`src/rtl/audio_pkg.sv`:
```
// Shared audio definitions for the capture path.
//   rec_state_t    : recorder take states (IDLE, ARMED, RECORD, DONE)
//   SAMPLE_W       : codec sample width
//   SAMPLE_ADDR_W  : sample RAM address width
//   sample_t       : signed codec sample
package audio_pkg;

  localparam int SAMPLE_W      = 24;
  localparam int SAMPLE_ADDR_W = 13;

  typedef enum logic [1:0] {
    IDLE   = 2'd0,
    ARMED  = 2'd1,
    RECORD = 2'd2,
    DONE   = 2'd3
  } rec_state_t;

  typedef logic signed [SAMPLE_W-1:0] sample_t;

endpackage

```
`src/rtl/stereo_mix_abs.sv`:
```
// Combinational stereo-to-mono mix plus saturated magnitude.
// Shared with the level meter, so it carries no state.
//   i_left, i_right : signed stereo samples
//   o_mono          : (left + right) >>> 1, exact (no overflow possible)
//   o_magnitude     : |o_mono|, the most negative value saturates to max positive
module stereo_mix_abs
  import audio_pkg::*;
#(
  parameter int DATA_W = SAMPLE_W
) (
  input  logic signed [DATA_W-1:0] i_left,
  input  logic signed [DATA_W-1:0] i_right,
  output logic signed [DATA_W-1:0] o_mono,
  output logic        [DATA_W-2:0] o_magnitude
);

  logic [DATA_W:0]   w_sum;
  logic [DATA_W-1:0] w_neg;

  // One guard bit keeps the sum exact; dropping bit 0 is the arithmetic shift.
  assign w_sum  = {i_left[DATA_W-1], i_left} + {i_right[DATA_W-1], i_right};
  assign o_mono = w_sum[DATA_W:1];

  // Negation only leaves the top bit set for the most negative input,
  // which is exactly the case that must saturate.
  assign w_neg = '0 - o_mono;
  assign o_magnitude = !o_mono[DATA_W-1] ? o_mono[DATA_W-2:0] :
                       w_neg[DATA_W-1]   ? {(DATA_W-1){1'b1}} :
                                           w_neg[DATA_W-2:0];

endmodule

```
`src/rtl/sample_recorder.sv`:
```
// Level-triggered sample recorder between the codec read side and a
// single-port sample RAM write port.
//   CLOCK_50, reset        : clock and synchronous active-high reset
//   arm / stop / abort     : single-cycle control pulses (abort > stop > arm)
//   threshold              : unsigned trigger magnitude
//   read_ready, readdata_* : codec ADC pair; read mirrors read_ready so the
//                            codec FIFO always drains
//   wr_en/wr_addr/wr_data  : RAM write port, one cycle after the sample event
//   length                 : writes issued in the current take (up to 2**ADDR_W)
//   busy / done            : ARMED-or-RECORD / DONE
module sample_recorder
  import audio_pkg::*;
#(
  parameter int ADDR_W = SAMPLE_ADDR_W,
  parameter int DATA_W = SAMPLE_W
) (
  input  logic                     CLOCK_50,
  input  logic                     reset,
  input  logic                     arm,
  input  logic                     stop,
  input  logic                     abort,
  input  logic        [DATA_W-2:0] threshold,
  input  logic                     read_ready,
  input  logic signed [DATA_W-1:0] readdata_left,
  input  logic signed [DATA_W-1:0] readdata_right,
  output logic                     read,
  output logic                     wr_en,
  output logic        [ADDR_W-1:0] wr_addr,
  output logic signed [DATA_W-1:0] wr_data,
  output logic          [ADDR_W:0] length,
  output logic                     busy,
  output logic                     done
);

  rec_state_t                r_state;
  logic                      r_wr_en;
  logic        [ADDR_W-1:0]  r_wr_addr;
  logic signed [DATA_W-1:0]  r_wr_data;
  logic        [ADDR_W:0]    r_length;

  logic signed [DATA_W-1:0]  w_mono;
  logic        [DATA_W-2:0]  w_mag;
  logic                      w_trigger;
  logic                      w_last;

  stereo_mix_abs #(.DATA_W(DATA_W)) u_mix (
    .i_left      (readdata_left),
    .i_right     (readdata_right),
    .o_mono      (w_mono),
    .o_magnitude (w_mag)
  );

  assign read      = read_ready;
  assign w_trigger = read_ready && (w_mag >= threshold);
  // Inside RECORD the count never reaches 2**ADDR_W, so the low bits
  // all-ones means this event fills the final address.
  assign w_last    = (r_length[ADDR_W-1:0] == {ADDR_W{1'b1}});

  always_ff @(posedge CLOCK_50) begin
    // Strobe defaults low; launching a write re-asserts it for one cycle.
    r_wr_en <= 1'b0;
    if (reset) begin
      r_state   <= IDLE;
      r_wr_addr <= '0;
      r_wr_data <= '0;
      r_length  <= '0;
    end else if (abort && (r_state != IDLE)) begin
      r_state  <= IDLE;
      r_length <= '0;
    end else begin
      case (r_state)
        IDLE: begin
          if (arm) begin
            r_state  <= ARMED;
            r_length <= '0;
          end
        end
        ARMED: begin
          if (stop) begin
            r_state <= IDLE;
          end else if (w_trigger) begin
            r_wr_en   <= 1'b1;
            r_wr_addr <= r_length[ADDR_W-1:0];
            r_wr_data <= w_mono;
            r_length  <= r_length + 1'b1;
            r_state   <= RECORD;
          end
        end
        RECORD: begin
          // A sample coincident with stop is still kept.
          if (read_ready) begin
            r_wr_en   <= 1'b1;
            r_wr_addr <= r_length[ADDR_W-1:0];
            r_wr_data <= w_mono;
            r_length  <= r_length + 1'b1;
          end
          if (stop || (read_ready && w_last)) begin
            r_state <= DONE;
          end
        end
        DONE: begin
          if (arm) begin
            r_state  <= ARMED;
            r_length <= '0;
          end
        end
        default: r_state <= IDLE;
      endcase
    end
  end

  assign wr_en   = r_wr_en;
  assign wr_addr = r_wr_addr;
  assign wr_data = r_wr_data;
  assign length  = r_length;
  assign busy    = (r_state == ARMED) || (r_state == RECORD);
  assign done    = (r_state == DONE);

endmodule
```
`config.mk`:
```
export PLATFORM = ihp-sg13g2
export DESIGN_NAME = sample_recorder
export DESIGN_NICKNAME = d
export VERILOG_FILES = /design/src/rtl/audio_pkg.sv /design/src/rtl/stereo_mix_abs.sv /design/src/rtl/sample_recorder.sv
export SDC_FILE = /design/constraint.sdc
export NUM_CORES = 1
export LEC_CHECK = 0
export ABC_AREA = 1
export BUFFER_PORTS_ARGS = -buffer_cell sg13g2_buf_4
export CAP_MARGIN = 20
export CORE_MARGIN = 35
export CORE_UTILIZATION = 30
export DETAILED_ROUTE_END_ITERATION = 8
export GPL_TIMING_DRIVEN = 0
export SLEW_MARGIN = 20
export SYNTH_ARGS = -nofsm -noshare
export SYNTH_HDL_FRONTEND = slang
export SYNTH_SLANG_ARGS = --single-unit
```
`constraint.sdc`:
```
create_clock -name CLOCK_50 -period 3.9 [get_ports CLOCK_50]
set_input_delay 0.975 -clock CLOCK_50 [delete_from_list [all_inputs] [get_ports CLOCK_50]]
set_output_delay 0.975 -clock CLOCK_50 [all_outputs]
set_load 0.1 [all_outputs]
```
==> After elaboration in Yosys (flattened, before gate mapping) <==
Cells that the tools add are included.
{ "word_totals": {"ff_bits": 54, "out_inout_bits": 55, "wordCells": 57} }
{ "classes": {"addsub": 3, "magnitude_cmp": 1, "n_eq_ne": 10, "n_mux": 24, "bitwise": 1, "reduce_logical": 13} }
{ "op_table": {"columns": ["cell", "n"], "rows": [
  ["24-bit two-way mux", 3],
  ["14-bit two-way mux", 4],
  ["24-bit case mux with 2 select lines", 1],
  ["23-bit two-way mux", 2],
  ["14-bit case mux with 3 select lines", 1],
  ["13-bit two-way mux", 3],
  ["13-bit case mux with 2 select lines", 1],
  ["24-bit by 24-bit adder with 25-bit output", 1],
  ["1-bit by 24-bit subtractor with 24-bit output, first input constant", 1],
  ["23-bit greater-or-equal comparator", 1],
  ["14-bit by 1-bit adder with 14-bit output, second input constant", 1],
  ["13-bit equality test, second input constant", 1],
  ["2-bit two-way mux", 4],
  ["2-bit inequality test, second input constant", 4],
  ["2-bit case mux with 3 select lines", 1],
  ["5-bit AND reduction", 1],
  ["2-bit equality test, second input constant", 2],
  ["4-bit AND reduction", 1],
  ["2-bit nonzero test", 2],
  ["2-bit OR reduction", 2],
  ["1-bit logical AND", 3],
  ["1-bit two-way mux", 3],
  ["3-bit inequality test, second input constant", 1],
  ["3-bit AND reduction", 1],
  ["6 further kinds", 7]
]} }

==> Logic depth before layout (Yosys ltp) <==
Gate-level depths: netlist (run 1).
{ "depth": {"depth_word": 9, "ltp_mapped": 53, "depth_no_buf": 50} }

==> Hierarchy <==
From an unflattened synthesis (run 1), not the netlist that was laid out.
{ "hier_totals": {"hier_cells": 843, "area_unflattened_um2": 9062.6} }
{ "by_module_without_submodules": {"columns": ["module", "n_inst", "cells_per_inst", "area_per_inst_um2", "seq_area_each_um2"], "rows": [
  ["sample_recorder", 1, 495, 6219.4, 2645.4],
  ["stereo_mix_abs", 1, 348, 2843.2, 0.0]
]} }

==> Worst setup path before layout (run 1) <==
No wires, ideal clock.
{ "synth_timing": {"path_type": "input to register", "start": "input readdata_right[0]", "end": "register r_length[13], in the netlist length[13]", "arrival_ns": 4.048, "required_ns": 3.781, "setup_slack_ns": -0.267, "stages": 40, "n_path_buf": 3, "path_cell_list": "nand2_2 o21ai_1 nand2_2 nand2_2 nand2_2 nand3_1 nand3_1 nand2_2 nand3_1 nand2_1 xor2_1 nor2b_2 nand3_1 nand2b_1 nor2_2 nand3_1 nor3_2 nand3_1 (+4 left out) nand2_1 nand2_2 nor2_2 and4_1 nand2_2 nand2_2 nand2_2 nand2_2 nand2_2 nand2_2 nand2_2 nand2_2 buf_8 and2_1 buf_8 buf_16 nor2_2 nor2_2"} }
{ "synth_between": {"elab_chain_len": 8} }
{ "synth_lines": {"columns": ["item", "line_no", "source"], "rows": [
  ["from (decl)", "sample_recorder.sv:25", "input logic signed [DATA_W-1:0] readdata_right,"],
  ["24-bit by 24-bit adder with 25-bit output *", "stereo_mix_abs.sv:21", "assign w_sum = {i_left[DATA_W-1], i_left} + {i_right[DATA_W-1], i_right};"],
  ["1-bit by 24-bit subtractor with 24-bit output", "stereo_mix_abs.sv:26", "assign w_neg = '0 - o_mono;"],
  ["23-bit two-way mux", "stereo_mix_abs.sv:28", "w_neg[DATA_W-1] ? {(DATA_W-1){1'b1}} :"],
  ["23-bit two-way mux *", "stereo_mix_abs.sv:27", "assign o_magnitude = !o_mono[DATA_W-1] ? o_mono[DATA_W-2:0] :"],
  ["23-bit greater-or-equal comparator *", "sample_recorder.sv:54", "assign w_trigger = read_ready && (w_mag >= threshold);"],
  ["1-bit logical AND *", "sample_recorder.sv:54", null],
  ["2-bit inequality test (no source line) *", null, null],
  ["4-bit AND reduction (no source line) *", null, null],
  ["to (signal assigned)", "sample_recorder.sv:85", "r_length <= r_length + 1'b1;"],
  ["to (signal assigned)", "sample_recorder.sv:95", "r_length <= r_length + 1'b1;"],
  ["to (decl)", "sample_recorder.sv:39", "logic [ADDR_W:0] r_length;"]
]} }
Mark *: on every way between the ends. The rest lies on a longest branch, timed or not.
A chain may end at the register's enable or synchronous reset.

==> Worst setup path in the final report (run 1) <==
{ "layout_timing": {"start": "input readdata_left[1]", "end": "register r_length[2], in the netlist length[2]"} }
{ "layout_between": {"elab_chain_len": 8} }
{ "layout_lines": {"columns": ["item", "line_no", "source"], "rows": [
  ["from (decl)", "sample_recorder.sv:24", "input logic signed [DATA_W-1:0] readdata_left,"],
  ["24-bit by 24-bit adder with 25-bit output *", "stereo_mix_abs.sv:21", null],
  ["1-bit by 24-bit subtractor with 24-bit output", "stereo_mix_abs.sv:26", null],
  ["23-bit two-way mux", "stereo_mix_abs.sv:28", null],
  ["23-bit two-way mux *", "stereo_mix_abs.sv:27", null],
  ["23-bit greater-or-equal comparator *", "sample_recorder.sv:54", null],
  ["1-bit logical AND *", "sample_recorder.sv:54", null],
  ["2-bit inequality test (no source line) *", null, null],
  ["4-bit AND reduction (no source line) *", null, null]
]} }
Marks and branches as above.

==> impl_metrics.json, run 1 <==
{
  "status": "finished, violations left",
  "violations": "setup timing",
  "cts_buffer_depth": 2,
  "wl_metal4_um": 816,
  "n_antenna_cell": 0,
  "die_area_mm2": 0.0589,
  "maxSlewHeadroom": 0.899,
  "finalSetupViolCount": 54,
  "cp.arrival_ns": 4.51,
  "die_x_um": 243,
  "critical_path_required_ns": 3.96,
  "vias": 5427,
  "finalHoldViolCount": 0,
  "worstMarginPinSlew_ns": 0.253,
  "cp-end-kind": "flop",
  "synthCells": 773,
  "fin_worst_hold_slack_ns": 0.296,
  "ioPinCount": 132,
  "power.density_mw_per_mm2": 266,
  "grt_usage": 0.0543,
  "antenna_found_initial": 0,
  "drv_slew": 0,
  "path_class": "primary input to flop",
  "clk_pin_slew_ns": 0.03,
  "fanout_violations": 0,
  "grt_pass1_vias": 5519,
  "ant_nets": 0,
  "hpwl_um": 19400,
  "start_util": 0.313,
  "avgSynthCellArea_um2": 11.6,
  "wl_per_cell_um": 22.0,
  "critPathMaxStageDelay_ns": 0.18,
  "dr.pass1.iters": 4,
  "area.growth.synth_to_final_pct": 44.4,
  "worstHoldPathType": "flop to flop",
  "irDropWorstVdd_uv": 5550,
  "cts_tree": "built",
  "grt.overflow.total": 0,
  "dr_wl_metal3_um": 10200,
  "cts-root-buf": "buf_8",
  "std_cell_rows": 44,
  "worstSetupStartpointType": "primary input",
  "clock.fmax_mhz": 225,
  "synth.distinct_cells": 33,
  "gp_congestion": 0.539,
  "cp_max_fo": 8,
  "fin_ws_ns": -0.553,
  "numCtsBuffers": 9,
  "critPathSlowestCell": "and4_1",
  "nNetsFinal": 1168,
  "drtIter0Drc": 197,
  "ys_ff_latch": 54,
  "vias_per_cell": 4.97,
  "r2r_setup_slack_ns": 1.59,
  "wl_um": 24100,
  "fp.dieH_um": 243,
  "ys_seq_area_frac": 0.295,
  "fin_skew_ns": 0.00322,
  "period_share": 1.14,
  "tap_cells": 0,
  "cts.sinks": 54,
  "cp_common_cell": "nand2_2",
  "metal2Wirelength_um": 13000,
  "place_area_mm2": 0.0114,
  "layout-drive-gt1-share": 0.289,
  "core_mm2": 0.0287,
  "grt_start_max_net_pins": 9,
  "grt_pass1_wl_um": 36300,
  "syn_area_mm2": 0.00896,
  "drc": 0,
  "cap_violations": 0,
  "clkLatencyLatePin_ns": 0.18,
  "rsz0062_at_grt": "true",
  "io_buffers": 131,
  "yosys_warnings": 1,
  "min_period_ns": 4.45,
  "p_leak_nw": 1070,
  "layout_common_cells": "nand2_1 (167), buf_4 (132), buf_1 (116)",
  "final_area_mm2": 0.0129,
  "cts-htree-levels": 3,
  "cts_hold_buffers": 0,
  "final_common_cell": "nand2_1",
  "finalPower_mw": 3.45
}
==> Yosys cell counts (all sizes together) <==
| cell type | n | share of area |
|---|---|---|
| nand4 | 1 | 0.0012 |
| nor2 | 188 | 0.19 |
| nor2b | 12 | 0.013 |
| and2 | 3 | 0.0030 |
| and4 | 1 | 0.0016 |
| xor2 | 13 | 0.021 |
| buf | 26 | 0.043 |
| nand3b | 1 | 0.0014 |
| a21o | 2 | 0.0028 |
| dfrbpq | 54 | 0.30 |
| xnor2 | 29 | 0.047 |
| nand3 | 74 | 0.075 |
| a21oi | 29 | 0.030 |
| nor3 | 6 | 0.0077 |
| tiehi | 1 | 0.00081 |
| nand2b | 11 | 0.012 |
| nor4 | 1 | 0.0012 |
| or2 | 5 | 0.0051 |
| a22oi | 6 | 0.0073 |
| o21ai | 20 | 0.020 |
| inv | 89 | 0.056 |
| nand2 | 201 | 0.17 |
==> worst max-delay path: cells and delay by family <==
kind	cells	cell delay (ns)
buffers and inverters	16	1.12
XOR/XNOR	2	0.22
AO/OA/AOI/OAI	3	0.34
AND/OR/NAND/NOR	27	1.89
==> per-layer routing <==
metal	vias up	share of wire	track usage
Metal1	3005	-	-
Metal2	2322	0.54	0.135
Metal3	100	0.42	0.0845
Metal4	0	0.034	0.00323
Metal5	-	0	0
==> area by class of cell <==
| type | count | area [µm²] |
|---|---|---|
| Fill cell | 1811 | 15700 |
| Multi-Input combinational cell | 603 | 5550 |
| Timing Repair Buffer | 254 | 3240 |
| Sequential cell | 54 | 2650 |
| Inverter | 89 | 506 |
| Tie cell | 54 | 392 |
| Buffer | 26 | 385 |
| Clock buffer | 9 | 212 |
| Clock inverter | 2 | 10.9 |
==> logic make-up after synthesis <==
kind of cell | count (synthesis) | synth area share
other cells | 1 | 0.000810
buf+inv | 115 | 0.0984
compound gates | 57 | 0.0603
simple gates | 504 | 0.477
xor+xnor | 42 | 0.0681
flops | 54 | 0.295
==> worst paths after layout <==
kind / startpoint / cells after the start / end
worst max-delay path: readdata_left[1] / 48 / length[2]
worst min-delay path: wr_addr[1] / 2 / wr_addr[1]
worst max register to register: length[1] / 27 / r_state[0]
worst min register to register: wr_addr[1] / 2 / wr_addr[1]
==> through the flow <==
stage | utilization | worst slack, ns | cells | setup TNS (ns)
finish | 0.451 | -0.553 | 1091 | -27.27
global route | 0.451 | -0.861 | 1091 | -44.68
CTS | 0.446 | -0.522 | 1088 | -26.83
detailed placement | 0.398 | -1.24 | 980 | -59.30
global placement | 0.392 | -0.954 | 957 | -48.93
floorplan | - | -0.264 | 826 | -12.33
==> state kept, by name, indices dropped and copies added, names as in the netlist <==
name	cells
wr_addr	13
r_state	2
wr_en	1
length	14
wr_data	24
==> power breakdown <==
part	internal, mW	switching (mW)	total [mW]
registers	0.983	0.0826	1.07
logic	0.783	1.28	2.07
clock network	0.172	0.140	0.312
==> repair_timing <==
item | CTS | global route
gates cloned | 0 | 0
gates resized for setup | 61 | 23
endpoints found under the setup margin | 54 | 54
pin swaps | 80 | 38
setup buffers | 106 | 18
Note: power is estimated with default switching activity, not from simulation.
==> run 2: changes to the inputs <==
Settings changed: SETUP_SLACK_MARGIN set to 0.4, TNS_END_PERCENT set to 30.
==> run 2 against run 1 <==
  * The run still ends with setup timing unresolved
  * Combinational power increased by 3%
  * Final cell count grew 3.8%
  * Power grew 2.1%
  * Utilization increased by 1.5 points
  * Via count rose by 4.3%
  * Clock skew grew 0.00083 ns
  * Sequential power about the same
  * Cell area increased by 3.3%
  * Setup slack worse by 0.66 ns
  * Die area is the same
  * Critical path depth grew 12
  * Worst hold slack improved by 0.0037 ns
  * Critical endpoint is now wr_data[3]
  * Largest cell class unchanged
  * Largest power group unchanged
==> impl_metrics.json, run 2 (same netlist as run 1, synthesis figures left out) <==
{
  "fillers": 1778,
  "dr_wl_metal3_um": 10500,
  "critPathMaxStageDelay_ns": 0.15,
  "layout_common_cells": "nand2_1 (166), buf_4 (133), buf_1 (129)",
  "hold_depth": 2,
  "fin_skew_ns": 0.00405,
  "cts_buffer_depth": 2,
  "area.growth.synth_to_final_pct": 49.2,
  "n_antenna_cell": 0,
  "top_layer": "Metal4",
  "cp_max_fo": 2,
  "gp_congestion": 0.539,
  "drc": 0,
  "vias": 5663,
  "die_x_um": 243,
  "dr.pass1.iters": 4,
  "core_mm2": 0.0287,
  "status": "finished, violations left",
  "grt_pass1_wl_um": 38300,
  "finalSetupViolCount": 54,
  "path_buf_inv": 50,
  "io_buffers": 131,
  "irDropWorstVdd_uv": 4420,
  "layout-drive-gt1-share": 0.305,
  "final_core_util": 0.466,
  "largest_reg_flops": 24,
  "cts_hold_buffers": 0,
  "numCtsBuffers": 9,
  "drtIter0Drc": 285,
  "tap_cells": 0,
  "critical_path_required_ns": 3.97,
  "wl_um": 25300,
  "std_cell_rows": 44,
  "cp.arrival_ns": 5.18,
  "grt_usage": 0.0571,
  "fin_worst_hold_slack_ns": 0.300,
  "clkLatencyLatePin_ns": 0.18,
  "antenna_found_initial": 0,
  "fp.dieH_um": 243,
  "cp_top_family": "buffers and inverters",
  "worstMarginPinSlew_ns": 0.256,
  "worstHoldPathType": "flop to flop",
  "rsz0062_at_grt": "true",
  "cts.sinks": 54,
  "final_area_mm2": 0.0134,
  "period_share": 1.31,
  "cp_common_cell": "buf_1",
  "drv_slew": 0,
  "finalHoldViolCount": 0,
  "clock.fmax_mhz": 196,
  "fin_ws_ns": -1.21,
  "metal2Wirelength_um": 13700,
  "ioPinCount": 132,
  "p_leak_nw": 1050,
  "intPower_mw": 1.99,
  "die_area_mm2": 0.0589,
  "p_clk_frac": 0.087,
  "grt.overflow.total": 0,
  "power.density_mw_per_mm2": 263,
  "wl_per_cell_um": 22.4,
  "path_class": "primary input to flop",
  "clk_pin_slew_ns": 0.03,
  "cts-htree-levels": 3,
  "rr_worst_depth": 27,
  "place_area_mm2": 0.0114,
  "cap_violations": 0,
  "fanout_violations": 0,
  "ant_nets": 0,
  "hpwl_um": 19500,
  "p_comb_frac": 0.609,
  "grt_start_max_net_pins": 9,
  "grt_pass1_vias": 5706,
  "wl_metal4_um": 1060,
  "min_period_ns": 5.11,
  "start_util": 0.313,
  "cts-root-buf": "buf_8",
  "vias_per_cell": 5.00,
  "violations": "setup timing",
  "p_seq_frac": 0.303,
  "final_common_cell": "nand2_1",
  "sw_frac_of_total": 0.434,
  "cts_tree": "built",
  "nNetsFinal": 1210,
  "p_sw_mw": 1.53,
  "cp-end-kind": "flop",
  "maxSlewHeadroom": 0.898,
  "worstSetupStartpointType": "primary input",
  "crit_cells": 60,
  "critPathSlowestCell": "o21ai_1"
}
==> run 2: cell count changes in the layout (fill, tap and decap cells not counted), sizes merged <==
cell | previous run | this run
buf | 289 | 331
==> run 2: layout make-up <==
type / instances / area [µm²] / area share
tie cells: 54 / 392 / 0.0293
clock inverters: 2 / 10.9 / 0.000815
inverters: 89 / 504 / 0.0377
multi-input cells: 603 / 5550 / 0.415
flip-flops and latches: 54 / 2650 / 0.198
clock buffers: 9 / 212 / 0.0159
plain buffers: 26 / 426 / 0.0319
repair buffers: 296 / 3620 / 0.271
==> run 2: stage by stage <==
step / setup TNS (ns) / power (mW) / worst slack, ns / instances
2_1_floorplan: -12.33 / 2.41 / -0.264 / 826
3_3_place_gp: -48.88 / 2.87 / -0.954 / 957
3_5_place_dp: -59.59 / 2.91 / -1.24 / 980
4_1_cts: -26.24 / 3.43 / -0.513 / 1120
5_1_grt: -56.20 / 3.74 / -1.40 / 1133
6_report: -39.96 / 3.52 / -1.21 / 1133
==> run 2: final timing paths <==
path                                        start     endpoint  slack, ns
worst max-delay path            readdata_right[0]   wr_data[3]      -1.21
worst min-delay path                  wr_data[20]  wr_data[20]       0.30
worst max register to register          length[1]   r_state[0]       1.60
worst min register to register        wr_data[20]  wr_data[20]       0.30
==> run 2: routing by layer <==
| layer | vias up | global-route usage |
|---|---|---|
| Metal2 | 2402 | 0.148 |
| Metal1 | 3100 | - |
| Metal3 | 161 | 0.0861 |
| Metal5 | - | 0 |
| Metal4 | 0 | 0.00139 |
==> run 2: what timing repair did <==
item	in CTS	in global routing
gates resized for setup	61	59
setup endpoints to repair	54	54
pin swaps	60	39
endpoints found under the hold margin	0	0
setup buffers	129	13
==> run 2: power groups by stage <==
stage | Sequential (mW) | Combinational [mW] | Clock, mW
floorplan | 1.59 | 0.822 | 0
global placement | 1.07 | 1.80 | 0
detailed placement | 1.07 | 1.84 | 0
CTS | 1.07 | 2.04 | 0.320
global route | 1.08 | 2.31 | 0.342
finish | 1.07 | 2.14 | 0.308
==> run 2: worst reg2reg max path: cells and delay by family (launching register included) <==
| kind | cells | stage delay, ns |
|---|---|---|
| AO/OA/AOI/OAI | 1 | 0.15 |
| AND/OR/NAND/NOR | 16 | 1.22 |
| buffers and inverters | 10 | 0.60 |
| flip-flops | 1 | 0.22 |
==> run 3: changes to the inputs <==
Settings changed: ABC_AREA 1 to 0, CORE_UTILIZATION 30 to 53, PLACE_DENSITY set to 0.79.
==> run 3 against run 2 <==
  * The run still ends with setup timing unresolved
  * Register-to-register slack improved by 0.17 ns
  * Final cell count rose by 11%
  * Power fell by 49%
  * Worst hold slack improved by 0.0088 ns
  * Largest power group is now registers
  * Highest routed layer is now Metal5
  * Non-clock buffer count fell by 16
  * Critical path depth fell by 30
==> impl_metrics.json, run 3 <==
{
  "ys.flop_type": "dfrbpq_1",
  "sw_frac_of_total": 0.307,
  "drv_slew": 0,
  "synth_common_cells": "a21oi_1 (109), o21ai_1 (109), nand3_1 (81)",
  "synthCells": 970,
  "grt_start_max_net_pins": 9,
  "cp_common_cell": "buf_8",
  "dr_wl_metal3_um": 14300,
  "grt.overflow.total": 0,
  "worstMarginPinSlew_ns": 0.325,
  "layout-drive-gt1-share": 0.179,
  "fin_ws_ns": -0.105,
  "final_common_cell": "buf_1",
  "yosys.area.top_type": "dfrbpq_1",
  "irDropWorstVdd_uv": 4320,
  "antenna_found_initial": 0,
  "area.growth.synth_to_final_pct": 31.1,
  "yosysTopAreaCellShare": 0.226,
  "ys_seq_area_frac": 0.226,
  "path_class": "primary input to flop",
  "period_share": 1.03,
  "numCtsBuffers": 9,
  "tns_ns": -2.49,
  "min_period_ns": 4.01,
  "finalHoldViolCount": 0,
  "cp-end-kind": "flop",
  "ant_nets": 0,
  "worstHoldPathType": "flop to flop",
  "critPathSlowestCell": "and4_1",
  "maxSlewHeadroom": 0.871,
  "clock.fmax_mhz": 250,
  "r2r_setup_slack_ns": 1.77,
  "rsz0062_at_grt": "true",
  "grt_pass1_wl_um": 49700,
  "drtIter0Drc": 487,
  "p_seq_frac": 0.420,
  "grt_usage": 0.0865,
  "ys_ff_latch": 54,
  "die_x_um": 219,
  "cts_buffer_depth": 2,
  "finalSetupViolCount": 47,
  "critical_path_required_ns": 3.94,
  "p_clk_frac": 0.168,
  "avgSynthCellArea_um2": 12.1,
  "vias_per_cell": 6.31,
  "core_mm2": 0.0213,
  "cts.sinks": 54,
  "synth.distinct_cells": 38,
  "cts-htree-levels": 3,
  "p_leak_nw": 462,
  "metal2Wirelength_um": 16000,
  "tap_cells": 0,
  "hpwl_um": 25400,
  "largest_reg_flops": 24,
  "synth.area.top_cells": "dfrbpq_1 (23%), a21oi_1 (8.4%), o21ai_1 (8.4%)",
  "io_buffers": 101,
  "worstSetupStartpointType": "primary input",
  "drc": 0,
  "multiInputGateArea_mm2": 0.00802,
  "final_area_mm2": 0.0153,
  "p_comb_frac": 0.412,
  "place_area_mm2": 0.0139,
  "std_cell_rows": 38,
  "cp.arrival_ns": 4.05,
  "fillers": 1131,
  "grt_pass1_vias": 7641,
  "p_sw_uw": 555,
  "n_antenna_cell": 0,
  "yosys_warnings": 1,
  "intPower_mw": 1.25,
  "dr.pass1.iters": 5,
  "cp_max_fo": 8,
  "syn_area_mm2": 0.0117,
  "die_area_mm2": 0.0478,
  "wl_per_cell_um": 25.7,
  "cts-root-buf": "buf_8",
  "start_util": 0.550,
  "ioPinCount": 132,
  "fin_skew_ns": 0.00605,
  "critPathMaxStageDelay_ns": 0.17,
  "wl_metal4_um": 1870,
  "fanout_violations": 0,
  "violations": "setup timing",
  "wl_um": 32100,
  "seq_area_mm2": 0.00265,
  "cap_violations": 0,
  "cts_tree": "built",
  "nNetsFinal": 1329,
  "layout_common_cells": "buf_1 (129), o21ai_1 (109), buf_4 (108)",
  "power.density_mw_per_mm2": 118,
  "status": "finished, violations left",
  "fp.dieH_um": 219,
  "clkLatencyLatePin_ns": 0.18,
  "clk_pin_slew_ns": 0.03,
  "vias": 7903,
  "gp_congestion": 0.532
}
## run 3: worst paths after layout
check	start	endpoint	depth (start not counted)
worst max-delay path	readdata_left[1]	wr_addr[1]	30
worst min-delay path	wr_data[0]	wr_data[0]	2
worst max register to register	length[0]	r_state[0]	16
worst min register to register	wr_data[0]	wr_data[0]	2
## run 3: area by class of cell
cell class                 instances  share of cell area
multi-input combinational        786               0.523
clock inverter                     2            0.000709
sequential                        54               0.172
tie                               54              0.0255
timing repair buffer             218               0.176
inverter                          41              0.0147
clock buffer                       9              0.0138
buffer                            88              0.0739
## run 3: through the flow
step                cells  setup slack, ns  utilization  total power [mW]  hold slack (ns)
finish               1252           -0.105        0.720              1.81            0.309
global placement     1124           -0.642        0.641              1.37            0.298
global route         1252           -0.319        0.720              1.90            0.328
floorplan            1023           0.0108            -              1.23            0.409
CTS                  1246          -0.0131        0.716              1.79            0.310
detailed placement   1161            -1.11        0.654              1.39            0.301
## run 3: worst max-delay path, delay by kind of cell
kind	cells	cell delay, ns
and+or+nand+nor	8	0.93
AOI/OAI and AO/OA	10	0.99
buffers and inverters	12	1.15
## run 3: kinds of logic (layout without fill, tap and decap cells)
kind of cell,Yosys count,count (layout),synth area share
buffers and inverters,129,358,0.100
AO/OA/AOI/OAI,309,309,0.268
XOR/XNOR,61,61,0.0756
multiplexers,8,8,0.0124
other,1,54,0.000620
AND/OR/NAND/NOR,408,408,0.317
flip-flops,54,54,0.226
## run 3: power by group through the flow
stage          sequential [mW]  clock, mW  combinational [mW]
2_1_floorplan            0.786          0               0.447
3_3_place_gp             0.768          0               0.603
3_5_place_dp             0.768          0               0.624
4_1_cts                  0.761      0.310               0.715
5_1_grt                  0.761      0.328               0.812
6_report                 0.761      0.304               0.745
## run 3: routing by layer
metal,up-vias,GRT usage,part of all wire
Metal5,-,0,0.00050
Metal4,6,0.00233,0.058
Metal3,326,0.139,0.44
Metal2,3584,0.212,0.50
Metal1,3987,-,-
## run 3: repair_timing
action                     in CTS  in global routing
gates resized for setup        86                 13
pin swaps                      72                 16
setup buffers                  74                  6
setup endpoints to repair      54                 54
hold buffers                    0                  0
